===== src/rtl/mem_access_unit.sv =====
// MEM-stage data-memory access controller: issues req/ack transactions to a variable-latency
// data memory, stalls EX/MEM while busy, flags misaligned/illegal/timed-out accesses.
module mem_access_unit #(
  parameter int unsigned TIMEOUT_CYCLES = 255
) (
  input  logic        clk_i,
  input  logic        rst_ni,
  input  logic        mem_reg_write_i,
  input  logic        mem_mem_to_reg_i,
  input  logic        mem_mem_read_i,
  input  logic        mem_mem_write_i,
  input  logic [31:0] mem_alu_out_i,
  input  logic [31:0] mem_rt_data_i,
  input  logic [4:0]  mem_rd_reg_i,
  output logic        dmem_req_o,
  output logic        dmem_we_o,
  output logic [31:0] dmem_addr_o,
  output logic [31:0] dmem_wdata_o,
  input  logic        dmem_ack_i,
  input  logic [31:0] dmem_rdata_i,
  output logic        mem_stall_c_o,
  output logic        mem_fault_o,
  output logic        wb_reg_write_o,
  output logic        wb_mem_to_reg_o,
  output logic [4:0]  wb_rd_reg_o,
  output logic [31:0] wb_alu_out_o,
  output logic [31:0] wb_read_data_o
);

  localparam int unsigned DW = 32;
  localparam int unsigned RW = 5;
  localparam int unsigned CW = 8;

  typedef enum logic {IDLE = 1'b0, BUSY = 1'b1} state_e;

  state_e        state_q, state_d;
  logic [CW-1:0] cnt_q, cnt_d;
  logic          req_q, req_d;
  logic          we_q, we_d;
  logic [DW-1:0] addr_q, addr_d;
  logic [DW-1:0] wdata_q, wdata_d;
  logic          fault_q, fault_d;
  logic          wb_rw_q, wb_rw_d;
  logic          wb_m2r_q, wb_m2r_d;
  logic [RW-1:0] wb_rd_q, wb_rd_d;
  logic [DW-1:0] wb_alu_q, wb_alu_d;
  logic [DW-1:0] wb_rdata_q, wb_rdata_d;
  logic          stall_c;
  logic          access_c;
  logic          bad_access_c;
  logic          timeout_c;

  // State and registered outputs
  always_ff @(posedge clk_i or negedge rst_ni) begin
    if (!rst_ni) begin
      state_q    <= IDLE;
      cnt_q      <= '0;
      req_q      <= 1'b0;
      we_q       <= 1'b0;
      addr_q     <= '0;
      wdata_q    <= '0;
      fault_q    <= 1'b0;
      wb_rw_q    <= 1'b0;
      wb_m2r_q   <= 1'b0;
      wb_rd_q    <= '0;
      wb_alu_q   <= '0;
      wb_rdata_q <= '0;
    end else begin
      state_q    <= state_d;
      cnt_q      <= cnt_d;
      req_q      <= req_d;
      we_q       <= we_d;
      addr_q     <= addr_d;
      wdata_q    <= wdata_d;
      fault_q    <= fault_d;
      wb_rw_q    <= wb_rw_d;
      wb_m2r_q   <= wb_m2r_d;
      wb_rd_q    <= wb_rd_d;
      wb_alu_q   <= wb_alu_d;
      wb_rdata_q <= wb_rdata_d;
    end
  end

  // Next-state and stall decode
  always_comb begin
    state_d      = state_q;
    cnt_d        = cnt_q;
    req_d        = req_q;
    we_d         = we_q;
    addr_d       = addr_q;
    wdata_d      = wdata_q;
    fault_d      = 1'b0;
    wb_rw_d      = wb_rw_q;
    wb_m2r_d     = wb_m2r_q;
    wb_rd_d      = wb_rd_q;
    wb_alu_d     = wb_alu_q;
    wb_rdata_d   = wb_rdata_q;
    stall_c      = 1'b0;
    access_c     = mem_mem_read_i | mem_mem_write_i;
    bad_access_c = (mem_mem_read_i & mem_mem_write_i) | (mem_alu_out_i[1:0] != 2'b00);
    timeout_c    = (cnt_q == CW'(TIMEOUT_CYCLES - 1));

    case (state_q)
      IDLE: begin
        if (!access_c) begin
          wb_rw_d  = mem_reg_write_i;
          wb_m2r_d = mem_mem_to_reg_i;
          wb_rd_d  = mem_rd_reg_i;
          wb_alu_d = mem_alu_out_i;
        end else if (bad_access_c) begin
          fault_d = 1'b1;
          wb_rw_d = 1'b0;
        end else begin
          stall_c = 1'b1;
          state_d = BUSY;
          req_d   = 1'b1;
          we_d    = mem_mem_write_i;
          addr_d  = mem_alu_out_i;
          wdata_d = mem_rt_data_i;
          cnt_d   = '0;
          wb_rw_d = 1'b0;
        end
      end
      BUSY: begin
        // Ack takes priority over a coincident timeout
        if (dmem_ack_i) begin
          state_d  = IDLE;
          req_d    = 1'b0;
          wb_rw_d  = mem_reg_write_i;
          wb_m2r_d = mem_mem_to_reg_i;
          wb_rd_d  = mem_rd_reg_i;
          wb_alu_d = mem_alu_out_i;
          if (!we_q) wb_rdata_d = dmem_rdata_i;
        end else if (timeout_c) begin
          state_d = IDLE;
          req_d   = 1'b0;
          fault_d = 1'b1;
          wb_rw_d = 1'b0;
        end else begin
          stall_c = 1'b1;
          cnt_d   = cnt_q + CW'(1);
          wb_rw_d = 1'b0;
        end
      end
      default: state_d = IDLE;
    endcase
  end

  assign mem_stall_c_o   = rst_ni & stall_c;
  assign dmem_req_o      = req_q;
  assign dmem_we_o       = we_q;
  assign dmem_addr_o     = addr_q;
  assign dmem_wdata_o    = wdata_q;
  assign mem_fault_o     = fault_q;
  assign wb_reg_write_o  = wb_rw_q;
  assign wb_mem_to_reg_o = wb_m2r_q;
  assign wb_rd_reg_o     = wb_rd_q;
  assign wb_alu_out_o    = wb_alu_q;
  assign wb_read_data_o  = wb_rdata_q;

endmodule


===== config.mk =====
export PLATFORM = asap7
export DESIGN_NAME = mem_access_unit
export DESIGN_NICKNAME = d
export VERILOG_FILES = /design/src/rtl/mem_access_unit.sv
export SDC_FILE = /design/constraint.sdc
export NUM_CORES = 1
export LEC_CHECK = 0
export ABC_AREA = 1
export BUFFER_PORTS_ARGS = -buffer_cell BUFx4_ASAP7_75t_R
export CORE_AREA = 1.5 1.5 19.1 23.6
export CORNER = BC
export DETAILED_ROUTE_END_ITERATION = 10
export DIE_AREA = 0 0 20.6 25.1
export SYNTH_ARGS = -nofsm -noshare
export SYNTH_HDL_FRONTEND = slang
export SYNTH_SLANG_ARGS = --single-unit

===== constraint.sdc =====
# times in ps, capacitances in fF
create_clock -name clk_i -period 170 [get_ports clk_i]
set_input_delay 34 -clock clk_i [delete_from_list [all_inputs] [get_ports clk_i]]
set_output_delay 34 -clock clk_i [all_outputs]
set_load 1 [all_outputs]

==> run summary, run 1 <==
Post-Synthesis Cells -> 657
compound-cell area share of the yosys netlist -> 15.27%
routed wl M4 -> 287 um
dpl hpwl -> 2022 um
highest metal layer with signal wires -> M5
HP Class -> in2async
synth unique cells -> 23
synth top area cells -> DFFASRHQNx1 (59%), AO21x1 (9.5%), INVx1 (6.7%), AND3x1 (5.8%), NOR2x1 (4.4%)
Congestion Overflow GR -> 0
share of layout cells above drive strength 1 -> 45.02%
Adder-Cell Fraction of Synth Area -> 0%
failing checks -> setup timing
Synth area leader -> DFFASRHQNx1
setup violators final -> 83
M3 wire length -> 1456 um
Max Freq -> 4445 MHz
Yosys top cell area share -> 58.65%
Seq cells post-synth -> 147
simple-gate portion of the synthesized area -> 16.23%
Die Area -> 517.1 um^2
die width -> 20.60 um
initial drt markers -> 153
clock-pin transition on the worst setup and hold timing paths -> 10 ps
CP Max Fanout -> 2
Comb pwr share -> 37.0%
Final WS setup -> -54.96 ps
period utilization -> 132.3%
WL/cell -> 2.056 um
drt via density -> 5.781
CP endpoint kind -> primary output
XOR/XNOR Fraction of Synth Area -> 0.1688%
Power Total -> 5.392 mW
WHS -> 1.325 ps
clock share of power -> 31.1%
final hold viol count -> 0
CTS root buf -> BUFx8
status -> finished with violations
Main synth FF type -> DFFASRHQNx1
CTS tree -> done
Seq/Total Area, Yosys -> 58.65%
largest net degree at the start of global routing -> 88
top-count cell post-synth -> DFFASRHQNx1
minimum clock period after layout -> 225.0 ps
htree depth -> 4
site row count -> 81
maximum root-to-sink buffer count -> 2
Die Ht -> 25.10 um
Pleak -> 89.95 nW
Power Density -> 33430 mW/mm^2
number of global-route vias before repair -> 7612
Data arrival, critical path -> 191 ps
Synth top cells by count -> DFFASRHQNx1 (147), INVx1 (145), AO21x1 (103), AND3x1 (63), NOR2x1 (48)
Worst-Skew Late Latency -> 60 ps
ANT cells -> 0
WL final -> 2955 um
Layout Nets -> 1372
routed via count -> 8307
max-cap violation count -> 0
Max VDD drop -> 0.01094 V
antenna viol nets, final -> 0
NetSw -> 1.519 mW
Worst-Margin Slew -> 169.5 ps
Worst EP required -> 136 ps
CTS Sinks -> 147
YS warnings -> 1
area delta synth->final -> 69.74%
first-pass GRT wire length -> 4267 um
PortBufs -> 246
Worst Clk Skew -> 4.690 ps
routed length on M2 -> 1075 um
Max Slew Vio Count -> 0
WS Path Type -> reg2out
number of detailed-route iterations in the first pass -> 3
CP Launch Type -> flop
GPL Wtd Cong -> 0.5432
largest family of logic cells by synthesized area -> simple AND/OR/NAND/NOR gates
Initial Utilization -> 24.76%
Avg Inst Size Synth -> 0.1446 um^2
cts bufs inserted -> 17
number of I/O pins -> 247
DRC viols -> 0
ys async rst share -> 100.0%
All-Layer GR Usage -> 6.543%
internal power -> 3.872 mW
RSZ-0062 raised after global routing -> true
Cell Area, Synth -> 95.02 um^2
relative slew slack -> 47.03%
core region area -> 383.8 um^2
switching part of the total -> 28.18%
register share of total power -> 31.9%
[critical path, stage by stage, from the launching register on]
cell and delay, ps:
DFFASRHQNx1 46, INVx2 12, NOR2x2 10, NAND2x2 11
OAI21x1 13, NAND2x2 12, AND2x4 15, BUFx6f 11
[worst paths after layout]
path / slack, ps / from / cells past startpoint / end
max: -55 / cnt_q[0]$_DFFE_PN0P_ / 7 / mem_stall_c_o
min: 1 / rst_ni / 2 / dmem_addr_o[25]$_DFFE_PN0P_
min in group clk_i: 3 / mem_reg_write_i / 3 / wb_reg_write_o$_DFF_PN0_
max in group asynchronous: 104 / rst_ni / 2 / wb_read_data_o[14]$_DFFE_PN0P_
min reg2reg: 42 / dmem_req_o$_DFFE_PN0P_ / 1 / dmem_req_o$_DFFE_PN0P_
max reg2reg: -28 / state_q$_DFF_PN0_ / 9 / wb_alu_out_o[4]$_DFFE_PN0P_
[flip-flops by register name (all words and copies together), names as in the netlist]
register	flops
cnt_q	8
dmem_addr_o	32
dmem_req_o	1
dmem_wdata_o	32
dmem_we_o	1
mem_fault_o	1
state_q	1
wb_alu_out_o	32
wb_mem_to_reg_o	1
wb_rd_reg_o	5
wb_read_data_o	32
wb_reg_write_o	1
[power by group through the flow]
stage	Clock (mW)	Sequential, mW	Combinational, mW
global route	1.75	1.73	2.09
CTS	1.71	1.73	1.77
detailed placement	0	1.75	1.61
global placement	0	1.75	1.61
floorplan	0	1.74	0.793
finish	1.68	1.72	1.99
[per-stage QoR]
step | worst slack, ps | setup TNS, ps | instances | util, % | area (um^2)
final | -54.96 | -1242 | 1437 | 42.02 | 161.3
after global routing | -63.04 | -2094 | 1437 | 42.02 | 161.3
after CTS | -57.68 | -440.8 | 1383 | 39.81 | 152.8
after detailed placement | -6.303 | -91.42 | 1224 | 34.99 | 134.3
after global placement | -3.864 | -28.04 | 1224 | 34.99 | 134.3
after floorplan | -18.02 | -43.18 | 803 | - | 101.8
[layer usage]
layer	GRT usage, %	vias to the layer above
M1	-	3087
M2	13.75	4535
M3	13.02	535
M4	2.920	150
M5	2.460	0
M6	0	0
M7	0	-
[area by class of cell]
cell class / count / area, um^2
Fill cell: 1771 / 222.5
Sequential cell: 147 / 55.72
Timing Repair Buffer: 475 / 49.35
Multi-Input combinational cell: 327 / 31.33
Inverter: 148 / 6.663
Clock buffer: 24 / 6.444
Tie cell: 147 / 6.430
Tap cell: 162 / 4.724
Clock inverter: 6 / 0.5249
Timing Repair inverter: 1 / 0.08748
[kinds of logic after synthesis]
kind of cell              Yosys count
and+or+nand+nor                   171
AOI/OAI and AO/OA                 154
other                               1
DFF                               147
buffers and inverters             183
xor gates and xnor gates            1
[cell usage in the layout, fill, tap and decap left out, drive strengths merged]
cell         n
BUF        499
INV        155
DFFASRHQN  147
TIEHI      147
AO21       103
AND3        63
NOR2        49
NAND2       47
OA21        37
OAI21       10
AND2         7
NAND3        3
AOI21        2
AOI211       1
OR2          1
XOR2         1
AND4         1
NOR3         1
AOI22        1
[timing repair]
item	CTS	global route
pin swaps	7	46
gates resized for setup	35	98
cloned	6	15
hold endpoints to repair	118	1
setup buffers	21	42
hold buffers	103	1
endpoints found under the setup margin	58	170
(Power assumes the default switching activity.)
==> run 2, diff against run 1 <==
--- a/config.mk
+++ b/config.mk
@@ -7,10 +7,10 @@
 export LEC_CHECK = 0
 export ABC_AREA = 1
 export BUFFER_PORTS_ARGS = -buffer_cell BUFx4_ASAP7_75t_R
-export CORE_AREA = 1.5 1.5 19.1 23.6
+export CORE_AREA = 1.5 1.5 21.1 21.3
 export CORNER = BC
 export DETAILED_ROUTE_END_ITERATION = 10
-export DIE_AREA = 0 0 20.6 25.1
+export DIE_AREA = 0 0 22.6 22.8
 export SYNTH_ARGS = -nofsm -noshare
 export SYNTH_HDL_FRONTEND = slang
 export SYNTH_SLANG_ARGS = --single-unit
==> run summary, run 2 (synthesis gave the netlist of run 1 again) <==
Setup Total Neg Slack -> -909.9 ps (+332.2 ps)
relative slew slack -> 54.47% (+7.4 points)
CP endpoint kind -> primary output
WS Path Type -> reg2out
failing checks -> setup timing
minimum clock period after layout -> 227.6 ps (+2.590 ps)
Worst Clk Skew -> 3.778 ps (-0.9123 ps)
die width -> 22.60 um (+9.7%)
final core occ -> 44.12% (+2.1 points)
PortBufs -> 246 (unchanged)
htree depth -> 4 (unchanged)
number of detailed-route iterations in the first pass -> 4 (+1)
most common cell after layout, fill and taps aside -> BUFx2
Data arrival, critical path -> 194 ps (+3 ps)
status -> finished with violations
Initial Utilization -> 25.00% (+0.25 points)
WL final -> 3098 um (+4.8%)
crit path launch -> cnt_q[0]$_DFFE_PN0P_
WL/cell -> 2.017 um (-1.9%)
clock-pin transition on the worst setup and hold timing paths -> 12 ps (+2 ps)
CTS Sinks -> 147 (unchanged)
CTS tree -> done
antenna viol nets, final -> 0 (unchanged)
CP Max Fanout -> 2 (unchanged)
period utilization -> 133.9% (+1.5 points)
Power Total -> 5.311 mW (-1.5%)
Die Ht -> 22.80 um (-9.2%)
share of layout cells above drive strength 1 -> 51.36% (+6.3 points)
Layout Cells excl Fill -> 1536 (+6.9%)
CTS root buf -> BUFx4
Max VDD drop -> 0.009485 V (-13%)
site row count -> 72 (-11%)
Worst-Margin Slew -> 145.7 ps (-23.82 ps)
CP Launch Type -> flop
number of global-route vias before repair -> 8202 (+7.8%)
Filler Cell Count -> 1739 (-1.8%)
Pleak -> 92.46 nW (+2.8%)
dpl hpwl -> 2041 um (+0.93%)
Worst-Skew Late Latency -> 64 ps (+4 ps)
crit path max-delay cell type -> DFFASRHQNx1
Layout Nets -> 1490 (+8.6%)
final hold viol count -> 0 (unchanged)
area delta synth->final -> 76.45%
cts bufs inserted -> 17 (unchanged)
Critical Path, Cell by Cell -> INVx2 -> NOR2x2 -> NAND2x2 -> OAI21x1 -> NAND2x2 -> AND2x4 -> BUFx6f
Congestion Overflow GR -> 0 (unchanged)
routed via count -> 8876 (+6.8%)
Worst Path Buf+Inv -> 2 (unchanged)
delay of the slowest critical-path stage -> 46 ps (about the same)
Max Freq -> 4395 MHz (-1.1%)
HP Class -> in2reg
most frequent cells in the layout -> BUFx2 (182), DFFASRHQNx1 (147), TIEHIx1 (147)
WHS -> 7.491 ps (+6.166 ps)
Die Area -> 515.3 um^2 (-0.34%)
GPL Wtd Cong -> 0.5371 (-1.1%)
Worst EP required -> 136 ps (about the same)
core region area -> 380.0 um^2 (-0.99%)
RR Startpoint -> state_q$_DFF_PN0_
setup violators final -> 52 (-37%)
Max Slew Vio Count -> 0 (unchanged)
Critical Path Most Common Cell -> NAND2x2
All-Layer GR Usage -> 6.898% (+0.35 points)
Power Density -> 31680 mW/mm^2 (-5.2%)
dpl cells -> 1208 (-1.3%)
hold path start -> mem_rt_data_i[3]
Final WS setup -> -57.55 ps (-2.590 ps)
ANT cells -> 0 (unchanged)
crit-path leading delay family -> simple AND/OR/NAND/NOR gates
DRC viols -> 0 (unchanged)
maximum root-to-sink buffer count -> 2 (unchanged)
RSZ-0062 raised after global routing -> true
initial drt markers -> 164 (+7.2%)
first-pass GRT wire length -> 4476 um (+4.9%)
max-cap violation count -> 0 (unchanged)
largest net degree at the start of global routing -> 84 (-4.5%)
drt via density -> 5.779 (about the same)
number of I/O pins -> 247 (unchanged)
## run 2: final cells by class
| cell class | count | area [um^2] | area share, % |
|---|---|---|---|
| timing repair buffer | 592 | 56.77 | 33.86 |
| sequential | 147 | 55.72 | 33.24 |
| multi-input combinational | 328 | 32.63 | 19.46 |
| inverter | 148 | 6.707 | 4.000 |
| tie | 147 | 6.430 | 3.835 |
| clock buffer | 27 | 4.943 | 2.948 |
| tap | 144 | 4.199 | 2.505 |
| clock inverter | 2 | 0.1604 | 0.09566 |
| timing repair inverter | 1 | 0.08748 | 0.05218 |
## run 2: through the flow
| step | cell area, um^2 | setup WS [ps] |
|---|---|---|
| 2_1_floorplan | 101.8 | -18.02 |
| 3_3_place_gp | 134.1 | -6.086 |
| 3_5_place_dp | 134.1 | -7.382 |
| 6_report | 167.7 | -57.55 |
| 4_1_cts | 160.2 | -63.35 |
| 5_1_grt | 167.7 | -69.86 |
## run 2: path summary, 6_finish.rpt
path,slack [ps],end,cells after the start
setup / recovery,-58,mem_stall_c_o,7
hold / removal,7,dmem_wdata_o[3]$_DFFE_PN0P_,4
setup reg to reg,-31,wb_read_data_o[25]$_DFFE_PN0P_,9
hold reg to reg,45,cnt_q[3]$_DFFE_PN0P_,1
max in group asynchronous,114,wb_alu_out_o[7]$_DFFE_PN0P_,3
min in group asynchronous,8,wb_read_data_o[16]$_DFFE_PN0P_,4
## run 2: repair_timing
action | CTS | global route
gates resized for setup | 107 | 103
gates cloned | 5 | 9
endpoints found under the hold margin | 136 | 2
hold buffers | 175 | 1
setup buffers | 72 | 39
endpoints found under the setup margin | 151 | 244
pin swaps | 6 | 5
## run 2: routing by layer
metal	vias up	wire [um]	GRT usage, %
M7	-	0	0
M3	638	1392	12.55
M5	2	134	2.465
M6	0	0	0
M1	3324	-	-
M4	136	406	4.025
M2	4776	1165	15.12
## run 2: report_power, final
group / switching (mW) / internal (mW)
clock: 0.500 / 0.803
sequential: 0.158 / 1.55
combinational: 0.905 / 1.40
total: 1.56 / 3.75
## run 2: worst register-to-register path, delay by kind of cell, from the launching register on
kind / cells / stage delay, ps
AO/OA/AOI/OAI: 1 / 16
buffers and inverters: 6 / 93
flip-flops: 1 / 44
AND/OR/NAND/NOR: 2 / 32
==> run 3, diff against run 2 <==
==> constraint.sdc (replaced) <==
# times in ps, capacitances in fF
create_clock -name clk_i -period 170 [get_ports clk_i]
set_input_delay 17 -clock clk_i [delete_from_list [all_inputs] [get_ports clk_i]]
set_output_delay 17 -clock clk_i [all_outputs]
set_load 1 [all_outputs]
==> run summary, run 3 (synthesis gave the netlist of run 1 again) <==
Filler Cell Count -> 1720 (-1.1%)
final hold viol count -> 0 (unchanged)
Power Total -> 4.884 mW (-8.1%)
worst flop-to-flop path endpoint -> wb_mem_to_reg_o$_DFFE_PN0P_
first-pass GRT wire length -> 4383 um (-2.1%)
Final WS setup -> -41.13 ps (+16.42 ps)
drt via density -> 5.794 (+0.26%)
minimum clock period after layout -> 211.1 ps (-16.42 ps)
WHS -> 3.822 ps (-3.668 ps)
Max Slew Vio Count -> 0 (unchanged)
initial drt markers -> 199 (+21%)
number of global-route vias before repair -> 7990 (-2.6%)
routed via count -> 8969 (+1.0%)
area delta synth->final -> 73.82%
htree depth -> 4 (unchanged)
Layout Cells excl Fill -> 1548 (+0.78%)
All-Layer GR Usage -> 6.769% (-0.13 points)
dpl hpwl -> 2020 um (-1.0%)
cts bufs inserted -> 17 (unchanged)
relative slew slack -> 69.61% (+15 points)
Max Freq -> 4736 MHz (+7.8%)
most frequent cells in the layout -> BUFx2 (293), BUFx4 (246), DFFASRHQNx1 (147), TIEHIx1 (147), INVx1 (145)
max-cap violation count -> 0 (unchanged)
GRT Max-Usage Layer -> M2
failing checks -> setup timing
RR Startpoint -> state_q$_DFF_PN0_
M4 Usage GRT -> 3.612% (-0.41 points)
Hold Path End -> dmem_wdata_o[13]$_DFFE_PN0P_
CTS tree -> done
Power Density -> 29570 mW/mm^2 (-6.7%)
CP Launch Type -> flop
number of I/O pins -> 247 (unchanged)
period utilization -> 124.2% (-9.7 points)
Congestion Overflow GR -> 0 (unchanged)
WL/cell -> 2.036 um (+0.92%)
clock-pin transition on the worst setup and hold timing paths -> 12 ps (about the same)
Die Ht -> 22.80 um (unchanged)
Die Area -> 515.3 um^2 (unchanged)
Worst-Skew Late Latency -> 63 ps (about the same)
hold path start -> mem_rt_data_i[13]
Initial Utilization -> 25.00% (unchanged)
R2R depth -> 8 (-1)
setup violators final -> 103 (+98%)
dpl cells -> 1197 (-0.91%)
Worst Clk Skew -> 3.087 ps (-0.6912 ps)
Worst EP required -> 153 ps (+17 ps)
GPL Wtd Cong -> 0.5520 (+2.8%)
die width -> 22.60 um (unchanged)
ANT cells -> 0 (unchanged)
Layout Nets -> 1501 (+0.74%)
antenna viol nets, final -> 0 (unchanged)
Pleak -> 88.33 nW (-4.5%)
CP endpoint kind -> primary output
largest net degree at the start of global routing -> 53 (-37%)
share of layout cells above drive strength 1 -> 49.57% (-1.8 points)
DRC viols -> 0 (unchanged)
Global Route M2 Usage -> 14.88% (-0.24 points)
PortBufs -> 246 (unchanged)
Worst-Margin Slew -> 97.26 ps (-48.43 ps)
most common cell after layout, fill and taps aside -> BUFx2
CTS root buf -> BUFx4
Max VDD drop -> 0.008715 V (-8.1%)
WS Path Type -> reg2out
Place WS -> 5.120 ps (+12.50 ps)
status -> finished with violations
core region area -> 380.0 um^2 (unchanged)
site row count -> 72 (unchanged)
HP Class -> in2reg
R2R setup slack -> -24 ps (+7 ps)
M3 Usage GRT -> 12.53% (-0.028 points)
maximum root-to-sink buffer count -> 2 (unchanged)
Data arrival, critical path -> 194 ps (about the same)
number of detailed-route iterations in the first pass -> 4 (unchanged)
Hold Path Stages -> 5 (+1)
CP Max Fanout -> 2 (unchanged)
WL final -> 3151 um (+1.7%)
Setup Total Neg Slack -> -1205 ps (-294.6 ps)
RSZ-0062 raised after global routing -> true
CTS Sinks -> 147 (unchanged)
## run 3: cell types whose count changed in the layout (fill, tap and decap cells not counted), moves of 7 or more
cell / change
BUFx4: +137
BUFx2: +111
BUFx12f: +15
BUFx6f: -7
NAND2x2: -28
BUFx4f: -136
NAND2x1: +28
BUFx3: -106
## run 3: power breakdown
group	internal (mW)	switching, mW	leakage (nW)	total [mW]
registers	1.55	0.184	17.0	1.73
clock network	0.748	0.500	4.42	1.25
logic	1.16	0.738	66.9	1.90
total	3.46	1.42	88.3	4.88
## run 3: timing repair
item / 4_1_cts / 5_1_grt
setup endpoints to repair: 2 / 106
gates resized for setup: 2 / 71
gates cloned: 0 / 12
endpoints found under the hold margin: 276 / 42
hold buffers: 248 / 42
pin swaps: 4 / 39
setup buffers: 8 / 12
## run 3: area by class of cell
class | count | area, um^2 | area share [%]
Timing Repair inverter | 1 | 0.1021 | 0.06179
Tap cell | 144 | 4.199 | 2.542
Clock inverter | 3 | 0.2333 | 0.1412
Sequential cell | 147 | 55.72 | 33.74
Multi-Input combinational cell | 326 | 30.63 | 18.55
Inverter | 148 | 6.619 | 4.008
Tie cell | 147 | 6.430 | 3.893
Timing Repair Buffer | 605 | 56.56 | 34.24
Clock buffer | 27 | 4.666 | 2.825
## run 3: worst max path at each step
| stage | slack (ps) | cells past startpoint | to | start |
|---|---|---|---|---|
| 5_1_grt | -51 | 7 | mem_stall_c_o | cnt_q[0]$_DFFE_PN0P_ |
| 4_1_cts | -46 | 7 | mem_stall_c_o | cnt_q[0]$_DFFE_PN0P_ |
| 3_3_place_gp | 5 | 6 | cnt_q[4]$_DFFE_PN0P_ | cnt_q[0]$_DFFE_PN0P_ |
| 2_1_floorplan | -5 | 6 | cnt_q[0]$_DFFE_PN0P_ | cnt_q[2]$_DFFE_PN0P_ |
| 3_5_place_dp | 5 | 6 | cnt_q[0]$_DFFE_PN0P_ | state_q$_DFF_PN0_ |
| 6_report | -41 | 7 | mem_stall_c_o | cnt_q[0]$_DFFE_PN0P_ |
## run 3: layer usage
layer	part of all wire (%)	wire (um)
M2	36	1145
M3	47	1469
M4	13	405
M5	4.1	128
M6	0.063	2
M7	0	0
## run 3: worst max-delay path: stages (launching register included)
cell and delay, ps:
DFFASRHQNx1 46, INVx2 12, NOR2x2 10, NAND2x2 10, OAI21x1 12, NAND2x2 11
AND2x2 16, BUFx6f 12
## run 3: through the flow
step | util, % | instance area, um^2
floorplan | - | 101.5
global placement | 34.90 | 132.6
detailed placement | 34.90 | 132.6
CTS | 41.14 | 156.4
global route | 43.46 | 165.2
finish | 43.46 | 165.2
